[src/rtl/jtag_pkg.sv]
// jtag_pkg: shared widths, chain depth and loader FSM state codes.
package jtag_pkg;
    localparam int WORD_W    = 32;
    localparam int RAM_DEPTH = 512;
    typedef logic [1:0] state_t;
    localparam state_t IDLE  = 2'd0;
    localparam state_t SHIFT = 2'd1;
    localparam state_t DRAIN = 2'd2;
    localparam state_t DONE  = 2'd3;
endpackage

[src/rtl/jtag_scan_loader.sv]
// jtag_scan_loader: streams host words into the RAM scan chain and returns the words shifted out.
module jtag_scan_loader
    import jtag_pkg::*;
#(
    parameter int DEPTH   = RAM_DEPTH,
    parameter int CNT_W   = $clog2(DEPTH) + 1,
    parameter bit CAPTURE = 1'b1
) (
    input  logic              clk,
    input  logic              reset,
    input  logic              start,
    input  logic              abort,
    input  logic              in_valid,
    output logic              in_ready,
    input  logic [WORD_W-1:0] in_data,
    output logic              out_valid,
    input  logic              out_ready,
    output logic [WORD_W-1:0] out_data,
    output logic              jen,
    output logic [WORD_W-1:0] jin,
    input  logic [WORD_W-1:0] jout,
    output logic              busy,
    output logic              done,
    output logic [CNT_W-1:0]  count
);
    state_t state;
    logic   slot_free;
    logic   fire;
    logic   last;
    // A shift is only allowed when the word falling out of the chain has somewhere to go.
    assign slot_free = !out_valid || out_ready || !CAPTURE;
    assign fire      = (state == SHIFT) && in_valid && slot_free && !abort;
    assign last      = count == CNT_W'(DEPTH - 1);
    assign jen       = fire;
    assign in_ready  = fire;
    assign jin       = in_data;
    assign busy      = (state == SHIFT) || (state == DRAIN);
    assign done      = state == DONE;
    always_ff @(posedge clk or posedge reset) begin
        if (reset) begin
            state <= IDLE;
            count <= '0;
        end else if (abort) begin
            state <= IDLE;
        end else begin
            case (state)
                IDLE:    if (start) begin
                    state <= SHIFT;
                    count <= '0;
                end
                SHIFT:   if (fire) begin
                    count <= count + 1'b1;
                    state <= last ? DRAIN : SHIFT;
                end
                DRAIN:   state <= slot_free ? DONE : DRAIN;
                default: state <= IDLE;
            endcase
        end
    end
    generate
        if (CAPTURE) begin : g_capture
            always_ff @(posedge clk or posedge reset) begin
                if (reset) begin
                    out_valid <= 1'b0;
                    out_data  <= '0;
                end else if (abort) begin
                    out_valid <= 1'b0;
                end else if (fire) begin
                    out_valid <= 1'b1;
                    out_data  <= jout;
                end else if (out_valid && out_ready) begin
                    out_valid <= 1'b0;
                end
            end
        end else begin : g_no_capture
            assign out_valid = 1'b0;
            assign out_data  = '0;
        end
    endgenerate
endmodule

[config.mk]
export PLATFORM = asap7
export DESIGN_NAME = jtag_scan_loader
export DESIGN_NICKNAME = d
export VERILOG_FILES = /design/src/rtl/jtag_pkg.sv /design/src/rtl/jtag_scan_loader.sv
export SDC_FILE = /design/constraint.sdc
export NUM_CORES = 1
export LEC_CHECK = 0
export BUFFER_PORTS_ARGS = -buffer_cell BUFx4_ASAP7_75t_R
export CAP_MARGIN = 40
export CELL_PAD_IN_SITES_DETAIL_PLACEMENT = 0
export CELL_PAD_IN_SITES_GLOBAL_PLACEMENT = 2
export CORE_MARGIN = 2
export CORE_UTILIZATION = 23
export CORNER = TC
export DETAILED_ROUTE_END_ITERATION = 7
export GPL_ROUTABILITY_DRIVEN = 0
export GPL_TIMING_DRIVEN = 1
export PLACE_DENSITY = 0.68
export SYNTH_ARGS = -nofsm -noshare
export SYNTH_HDL_FRONTEND = slang
export SYNTH_SLANG_ARGS = --single-unit
[constraint.sdc]
# times in ps, capacitances in fF
create_clock -name clk -period 340 [get_ports clk]
set_input_delay 51 -clock clk [delete_from_list [all_inputs] [get_ports clk]]
set_output_delay 51 -clock clk [all_outputs]
set_load 2 [all_outputs]
==> out/qor.csv, run 1 <==
stage;metric;value;unit
run_status;status;finished, final reports clean;
drt;wl_m3;354;um
synthesis;ys_top_cells_by_count;INVx1 (48), DFFASRHQNx1 (45), OA21x2 (41);
synthesis;synth.most_common_cell;INVx1;
clocking;cts_root_buffer;BUFx4;
placed_design;dp_cells;433;
synthesis;async_flop_share;1.00;
sta;whs;5.85;ps
synthesis;synth_top_area_cell;DFFASRHQNx1;
floorplanning;die-area;264;um2
pwr;switching_share;0.301;
clocking;clk_pin_slew_worst_paths;24;ps
sta;fin_skew;3.04;ps
pwr;power_switching;147;uW
clocking;htree_levels;2;
sta;setup_violations;0;
floorplanning;initial_core_util;0.239;
cells_and_area;instances_no_fill;441;
drt;post_drt_via_cell_ratio;5.66;
drt;drc_errors;0;
sta;finalHoldViolations;0;
drt;drt_iter0_drc;46;
global_routing;grt_use_total;0.0392;
worst_setup_path;ff2ff_path_depth;5;
pwr;power;490;uW
global_routing;grt_pass1_vias;2355;
run;maxCapViolations;0;
worst_setup_path;crit_fanout;10;
sta;tns;0;ps
pwr;p_comb_frac;0.366;
worst_setup_path;arrival;274;ps
worst_setup_path;rrSetupSlack;69;ps
sta;drv_slew;0;
global_routing;grt_max_degree;53;
worst_setup_path;crit_type;flip-flop to output pin;
synthesis;ys_warn_count;1;
clocking;clock_tree.buffer_depth;2;
clocking;cts_buffers;5;
worst_setup_path;critPathLaunchType;flip-flop;
synthesis;ys_top_cells_by_area;DFFASRHQNx1 (49%), OA21x2 (12%), OR2x2 (8.6%);
clocking;ctsResizeCount;0;
placed_design;hpwl;603;um
synthesis;seq_area_frac_synth;0.495;
pwr;vdd_drop_max;2150;uV
synthesis;ys.flop_type;DFFASRHQNx1;
synthesis;synth.distinct_cells;24;
sta;fmax;3.08;GHz
clocking;tritoncts;built;
sta;min_period_over_period;0.955;
drt;drt-total-wl;834;um
floorplanning;rows;44;
drt;vias;2494;
clocking;ctsHoldBuffers;0;
global_routing;grt_pass1_wl;1290;um
floorplanning;io_pins;149;
synthesis;syn_inst;258;
cells_and_area;fillers;725;
cells_and_area;area_growth;32.2;%
synthesis;netlist_area;34.5;um2
drt;wl_per_cell;1.89;um
pwr;power_frac_clock;0.223;
floorplanning;die_h;16.2;um
min_path;min_path_cells;2;
cells_and_area;drive_gt1_frac;0.504;
sta;tightest_slew;203;ps
drt;wl_m4;79;um
worst_setup_path;critical_path_required;289;ps
drt;route.layer.m2.wl;330;um
min_path;hp-class;input pin to flip-flop;
floorplanning;fp.dieW;16.2;um
synthesis;ys_ff_latch;45;
synthesis;syn_area_per_cell;0.134;um2
pwr;pwr_density_cell;10700;nW/um2
sta;rsz0062_at_grt;false;
synthesis;synth_top_area_share;0.495;
sta;max_slew_margin;0.364;
pwr;sequentialPowerShare;0.410;
clocking;post-cts-setup-buffers;0;
clocking;clkSinkCount;45;
cells_and_area;finalNetCount;422;
floorplanning;core_area;144;um2
placed_design;io_buffer_count;84;
pwr;internal_power;343;uW
drt;ant_nets;0;
pwr;p_leak;35.7;nW
sta;period_minus_slack;325;ps
cells_and_area;n_antenna_cell;0;
clocking;clk_latency;58;ps
worst_setup_path;critPathCaptureType;output pin;
global_routing;grt_overflow_total;0;
drt;dr.pass1.iters;4;
[cell families after synthesis]
family	after synthesis	share of synthesized area
XOR/XNOR	1	0.00465
other	1	0.00127
buffers and inverters	95	0.165
AO/OA/AOI/OAI	61	0.191
AND/OR/NAND/NOR	55	0.144
flip-flops	45	0.495
[worst max-delay path, cell delays in order, from the launching register on]
cell	delay [ps]
DFFASRHQNx1	67
NOR2x1	19
OR5x1	59
INVx2	30
BUFx4	37
[power by group through the flow]
stage	logic [mW]	clock network (mW)	registers (mW)
3_5_place_dp	0.183	0	0.205
4_1_cts	0.184	0.115	0.201
3_3_place_gp	0.183	0	0.205
5_1_grt	0.191	0.119	0.203
2_1_floorplan	0.112	0	0.203
6_report	0.180	0.109	0.201
[final cells by class]
cell class,count,area (um2),area share
multi-input combinational,117,11.7,0.256
tie,45,1.97,0.0431
clock buffer,8,1.06,0.0233
inverter,50,2.23,0.0489
sequential,45,17.1,0.374
tap,88,2.57,0.0562
timing repair buffer,88,9.04,0.198
[flip-flops by register name (all words and copies together) (netlist names)]
signal,cells
count,10
out_data,32
out_valid,1
state,2
[through the flow]
stage                     worst slack [ps]   util  instance area, um2
after floorplan                       67.0      -                36.4
after global placement                65.6  0.309                44.6
after detailed placement              60.4  0.309                44.6
after CTS                             11.1  0.316                45.6
after global routing                  3.13  0.316                45.6
final                                 15.3  0.316                45.6
[layer usage]
metal,vias up,track usage,part of all wire
M7,-,0,0
M6,0,0.000704,0
M5,6,0.0231,0.082
M4,102,0.0207,0.095
M3,131,0.0686,0.42
M2,1334,0.0814,0.40
M1,921,-,-
[path summary, 6_finish.rpt]
check | startpoint | to
max | out_valid | jen
min | abort | state[1]
max reg2reg | out_valid | out_data[14]
min reg2reg | count[5] | count[5]
max in group asynchronous | reset | count[1]
min in group asynchronous | reset | out_data[7]
[cell usage in the layout (no fill, tap or decap)]
cell type	Yosys	final
AO221x1	3	3
TIEHIx1	1	45
BUFx4	0	89
BUFx6f	2	2
INVx1	48	47
NOR2x1	5	5
OR5x1	1	1
AO21x1	2	2
OR3x1	2	2
AND3x1	2	2
BUFx3	4	2
OA21x2	41	41
AO32x1	4	4
AOI21x1	2	2
OA211x2	2	2
NAND2x1	2	2
XOR2x2	1	1
AND2x2	1	1
DFFASRHQNx1	45	45
INVx2	2	3
OR4x1	8	8
OR2x2	34	34
OAI21x1	6	6
BUFx10	0	1
AOI22x1	1	1
BUFx8	0	2
No activity file was read; power rests on OpenSTA's default activity.
==> run 2, diff against run 1 <==
Settings changed: ABC_AREA set to 1, PLACE_DENSITY 0.68 to 0.67.
==> out/qor.csv, run 2 <==
stage;metric;value;unit;change
global_routing;grt_max_degree;46;;-13%
synthesis;async_flop_share;1.00;;unchanged
worst_setup_path;crit_type;flip-flop to output pin;;
cells_and_area;area_growth;31.6;%;
floorplanning;die-area;278;um2;+5.4%
worst_setup_path;arrival;261;ps;-13 ps
worst_setup_path;crit_fanout;4;;-6
run_status;status;finished, final reports clean;;
global_routing;use_m3;0.0633;;-0.00527
global_routing;grt_overflow_total;0;;unchanged
global_routing;grt_use_total;0.0388;;-0.000425
drt;drt_iter0_drc;36;;-22%
clocking;ctsHoldBuffers;0;;unchanged
cells_and_area;multi_input_area;13.9;um2;+19%
cells_and_area;instances_no_fill;475;;+7.7%
sta;drv_slew;0;;unchanged
sta;period_minus_slack;312;ps;-12.8 ps
sta;min_period_over_period;0.917;;-0.0378
synthesis;syn_area_per_cell;0.133;um2;-0.17%
cells_and_area;largest_register_ffs;32;;unchanged
global_routing;busiest_layer;M2;;
synthesis;syn_inst;277;;+7.4%
floorplanning;die_h;16.7;um;+2.7%
worst_setup_path;critical_path_required;289;ps;about the same
cells_and_area;post-route-util;0.311;;-0.00462
placed_design;hpwl;677;um;+12%
synthesis;ys_top_cells_by_area;DFFASRHQNx1 (46%), NOR2x1 (10%), AO21x1 (8.8%);;
synthesis;synth_top_area_cell;DFFASRHQNx1;;
floorplanning;fp.dieW;16.7;um;+2.7%
global_routing;grtUsagem2;0.0738;;-0.00759
cells_and_area;top_regs;out_data x32, count x10, state x2;;
placed_design;io_buffer_count;84;;unchanged
floorplanning;rows;46;;+4.5%
run;maxCapViolations;0;;unchanged
drt;ant_nets;0;;unchanged
synthesis;synth_top_area_share;0.461;;-0.0331
placed_design;dp_cells;459;;+6.0%
cells_and_area;seq_area;17.1;um2;unchanged
synthesis;ys_top_cells_by_count;INVx1 (46), DFFASRHQNx1 (45), NOR2x1 (44);;
global_routing;grt_pass1_wl;1350;um;+4.5%
synthesis;synth.distinct_cells;27;;+13%
worst_setup_path;critPathCaptureType;output pin;;
worst_setup_path;cpMostUsedCell;BUFx3;;
worst_setup_path;critPathLaunchType;flip-flop;;
sta;fin_skew;3.35;ps;+0.316 ps
pwr;p_leak;35.3;nW;-0.98%
clocking;clk_pin_slew_worst_paths;29;ps;+5 ps
worst_setup_path;critPathTopFamily;flip-flops;;
clocking;cts_buffers;5;;unchanged
min_path;hp-class;input pin to flip-flop;;
sta;fmax;3.21;GHz;+4.1%
sta;tns;0;ps;unchanged
drt;drc_errors;0;;unchanged
clocking;clk_latency;60;ps;+2 ps
synthesis;ys.flop_type;DFFASRHQNx1;;
pwr;pwr_density_cell;10200;nW/um2;-5.5%
pwr;power;494;uW;+0.84%
synthesis;ys_warn_count;1;;unchanged
clocking;cts_root_buffer;BUFx4;;
clocking;clkSinkCount;45;;unchanged
synthesis;seq_area_frac_synth;0.461;;-0.0331
floorplanning;core_area;156;um2;+8.3%
cells_and_area;regMostFlops;out_data;;
cells_and_area;n_antenna_cell;0;;unchanged
cells_and_area;final_common_cell;BUFx4;;
sta;finalHoldViolations;0;;unchanged
drt;drt-total-wl;875;um;+4.9%
global_routing;grt_pass1_vias;2398;;+1.8%
sta;max_slew_margin;0.346;;-0.0181
synthesis;synth.most_common_cell;INVx1;;
floorplanning;initial_core_util;0.237;;-0.00238
sta;rsz0062_at_grt;false;;
drt;vias;2549;;+2.2%
clocking;post-cts-setup-buffers;2;;+2
sta;setup_violations;0;;unchanged
drt;wl_per_cell;1.84;um;-2.6%
cells_and_area;drive_gt1_frac;0.332;;-0.173
worst_setup_path;cp_cell_sequence;BUFx3 > BUFx3 > XOR2x2 > BUFx4;;
clocking;htree_levels;2;;unchanged
worst_setup_path;crit_path_top_delay_cell;DFFASRHQNx1;;
drt;post_drt_via_cell_ratio;5.37;;-5.1%
clocking;tritoncts;built;;
sta;tightest_slew;209;ps;+5.81 ps
cells_and_area;finalNetCount;452;;+7.1%
global_routing;gr-usage-m4;0.0373;;+0.0166
synthesis;ys_ff_latch;45;;unchanged
pwr;vdd_drop_max;2140;uV;-0.47%
cells_and_area;fillers;757;;+4.4%
floorplanning;io_pins;149;;unchanged
clocking;ctsResizeCount;0;;unchanged
sta;whs;4.39;ps;-1.46 ps
clocking;clock_tree.buffer_depth;2;;unchanged
drt;dr.pass1.iters;2;;-2
worst_setup_path;cp.buffers_inverters;3;;+1
worst_setup_path;cp_slowest_stage_delay;87;ps;+19 ps
synthesis;netlist_area;37.0;um2;+7.2%
cells_and_area;layout_common_cells;BUFx4 (89), INVx1 (45), DFFASRHQNx1 (45), TIEHIx1 (45), NOR2x1 (44);;
## run 2: area by class of cell
type / count / share of cell area
flip-flops and latches: 45 / 0.351
multi-input cells: 138 / 0.285
repair buffers: 97 / 0.203
well taps: 92 / 0.0551
inverters: 50 / 0.0482
tie cells: 45 / 0.0404
clock buffers: 5 / 0.0105
clock inverters: 3 / 0.00659
## run 2: logic make-up (layout without fill, tap and decap cells)
kind of cell | count (synthesis) | after routing | synth area share
buffers and inverters | 93 | 155 | 0.162
AND/OR/NAND/NOR | 74 | 74 | 0.201
other | 1 | 45 | 0.00118
AO/OA/AOI/OAI | 61 | 61 | 0.162
XOR/XNOR | 3 | 3 | 0.0130
flip-flops | 45 | 45 | 0.461
## run 2: power breakdown
| group | switching, mW | total, mW | leakage (nW) | internal, mW |
|---|---|---|---|---|
| clock | 0.0613 | 0.0938 | 1.01 | 0.0326 |
| combinational | 0.0857 | 0.199 | 26.9 | 0.113 |
| sequential | 0.0289 | 0.202 | 7.43 | 0.173 |
| total | 0.176 | 0.494 | 35.3 | 0.318 |
## run 2: final timing paths
path / startpoint / endpoint / slack [ps] / cells past startpoint
min in group asynchronous: reset / out_data[12] / 41 / 2
setup reg to reg: state[0] / count[7] / 35 / 7
hold / removal: abort / out_valid / 4 / 2
max in group asynchronous: reset / out_data[1] / 255 / 2
setup / recovery: state[0] / busy / 28 / 4
hold reg to reg: count[7] / count[7] / 69 / 1
## run 2: per-layer routing
layer | part of all wire | routed length [um] | vias up
M1 | - | - | 973
M2 | 0.37 | 326 | 1328
M3 | 0.39 | 341 | 132
M4 | 0.16 | 137 | 104
M5 | 0.078 | 68 | 12
M6 | 0.0011 | 1 | 0
M7 | 0 | 0 | -
## run 2: metrics by stage
stage | instance area [um2] | setup WS [ps]
floorplan | 38.9 | 70.8
global placement | 47.1 | 51.1
detailed placement | 47.1 | 47.4
CTS | 48.1 | 9.83
global route | 48.7 | 19.3
finish | 48.7 | 28.1
==> run 3, diff against run 2 <==
Settings changed: PLACE_DENSITY 0.67 to not set, PLACE_DENSITY_LB_ADDON set to 0.1.
Clock period 340 ps to 385 ps, I/O delays scaled along.
==> out/qor.csv, run 3 (synthesis gave the netlist of run 2 again) <==
stage;metric;value;unit;change
sta;drv_slew;0;;unchanged
clocking;cts_root_buffer;BUFx4;;
floorplanning;rows;46;;unchanged
cells_and_area;regMostFlops;out_data;;
drt;drc_errors;0;;unchanged
worst_setup_path;critPathLaunchType;flip-flop;;
clocking;tritoncts;built;;
worst_setup_path;critical_path_required;327;ps;+38 ps
global_routing;grt_max_degree;46;;unchanged
cells_and_area;top_regs;out_data x32, count x10, state x2;;
placed_design;placed_area;46.8;um2;-0.62%
sta;min_period_over_period;0.900;;
worst_setup_path;cp.buffers_inverters;2;;-1
sta;tightest_slew;206;ps;-2.80 ps
drt;vias;2461;;-3.5%
pwr;p_leak;33.4;nW;-5.4%
worst_setup_path;arrival;289;ps;+28 ps
cells_and_area;final_common_cell;BUFx4;;
worst_setup_path;cp_slowest_stage_delay;105;ps;+18 ps
floorplanning;io_pins;149;;unchanged
clocking;cts_buffers;5;;unchanged
sta;finalHoldViolations;0;;unchanged
floorplanning;core_area;156;um2;unchanged
sta;tns;0;ps;unchanged
floorplanning;fp.dieW;16.7;um;unchanged
global_routing;grt_use_total;0.0393;;+0.000481
worst_setup_path;critPathTopFamily;flip-flops;;
sta;period_minus_slack;347;ps;
drt;drt_iter0_drc;63;;+75%
clocking;clk_latency;58;ps;about the same
worst_setup_path;crit_fanout;13;;+9
clocking;post-cts-setup-buffers;0;;-2
clocking;clkSinkCount;45;;unchanged
cells_and_area;largest_register_ffs;32;;unchanged
sta;max_slew_margin;0.355;;+0.00875
drt;dr.pass1.iters;4;;+2
min_path;hp-class;input pin to flip-flop;;
cells_and_area;n_antenna_cell;0;;unchanged
cells_and_area;area_growth;29.0;%;
floorplanning;die_h;16.7;um;unchanged
worst_setup_path;crit_path_top_delay_cell;DFFASRHQNx1;;
worst_setup_path;cp_cell_sequence;INVx8 > NAND3x2 > NOR2x2 > BUFx4;;
drt;ant_nets;0;;unchanged
run_status;status;finished, final reports clean;;
clocking;ctsResizeCount;0;;unchanged
cells_and_area;post-route-util;0.305;;-0.00625
placed_design;hpwl;704;um;+3.9%
drt;post_drt_via_cell_ratio;5.29;;-1.4%
pwr;pwr_density_cell;9100;nW/um2;-10%
cells_and_area;final_area;47.7;um2;-2.0%
cells_and_area;layout_common_cells;BUFx4 (89), INVx1 (45), DFFASRHQNx1 (45), TIEHIx1 (45), NOR2x1 (44);;
pwr;vdd_drop_max;2050;uV;-4.1%
clocking;clk_pin_slew_worst_paths;26;ps;-3 ps
worst_setup_path;critPathCaptureType;output pin;;
clocking;clock_tree.buffer_depth;2;;unchanged
clocking;htree_levels;2;;unchanged
global_routing;grt_overflow_total;0;;unchanged
cells_and_area;drive_gt1_frac;0.314;;-0.0179
drt;wl_per_cell;1.91;um;+3.7%
floorplanning;die-area;278;um2;unchanged
run;maxCapViolations;0;;unchanged
worst_setup_path;crit_type;flip-flop to output pin;;
floorplanning;initial_core_util;0.237;;unchanged
global_routing;grt_pass1_vias;2462;;+2.7%
worst_setup_path;rrSetupSlack;71;ps;+36 ps
sta;rsz0062_at_grt;false;;
sta;fin_skew;2.87;ps;-0.486 ps
clocking;ctsHoldBuffers;0;;unchanged
placed_design;io_buffer_count;84;;unchanged
sta;fmax;2.88;GHz;
global_routing;grt_pass1_wl;1350;um;+0.15%
cells_and_area;finalNetCount;442;;-2.2%
drt;drt-total-wl;888;um;+1.5%
sta;setup_violations;0;;unchanged
==> run 3: cell types whose count changed in the layout (fill, tap and decap cells not counted) <==
| cell | before | now |
|---|---|---|
| BUFx6f | 3 | 1 |
| INVx6 | 2 | 0 |
| INVx3 | 0 | 1 |
| BUFx3 | 10 | 2 |
| BUFx8 | 0 | 1 |
==> run 3: through the flow <==
step | setup WS, ps | instances | power [mW] | hold slack [ps]
floorplan | 109 | 321 | 0.292 | 52.4
global placement | 72.7 | 457 | 0.359 | 69.9
detailed placement | 71.7 | 457 | 0.358 | 69.5
CTS | 33.4 | 465 | 0.442 | 10.6
global route | 20.5 | 465 | 0.455 | 8.56
finish | 38.4 | 465 | 0.434 | 13.0
==> run 3: layout make-up <==
type / count / area (um2)
tie cells: 45 / 1.97
inverters: 50 / 2.35
multi-input cells: 138 / 13.9
fillers: 816 / 109
clock inverters: 2 / 0.160
well taps: 92 / 2.68
flip-flops and latches: 45 / 17.1
repair buffers: 87 / 8.89
clock buffers: 6 / 0.685
==> run 3: worst paths after layout <==
path,start,to,cells after the start
min in group asynchronous,reset,out_data[5],2
max,state[0],in_ready,4
min reg2reg,count[7],count[7],1
min,abort,out_valid,2
max reg2reg,state[0],count[0],6
max in group asynchronous,reset,out_valid,2
==> run 3: where the power goes <==
group / internal, mW / switching (mW) / total, mW
sequential: 0.153 / 0.0268 / 0.180
combinational: 0.0974 / 0.0743 / 0.172
clock: 0.0346 / 0.0481 / 0.0827
==> run 3: routing by layer <==
| layer | vias to the layer above | wire length (um) | GRT usage |
|---|---|---|---|
| M6 | 0 | 2 | 0.00242 |
| M2 | 1259 | 308 | 0.0700 |
| M7 | - | 0 | 0 |
| M5 | 22 | 85 | 0.0239 |
| M3 | 127 | 339 | 0.0613 |
| M4 | 100 | 152 | 0.0417 |
| M1 | 953 | - | - |
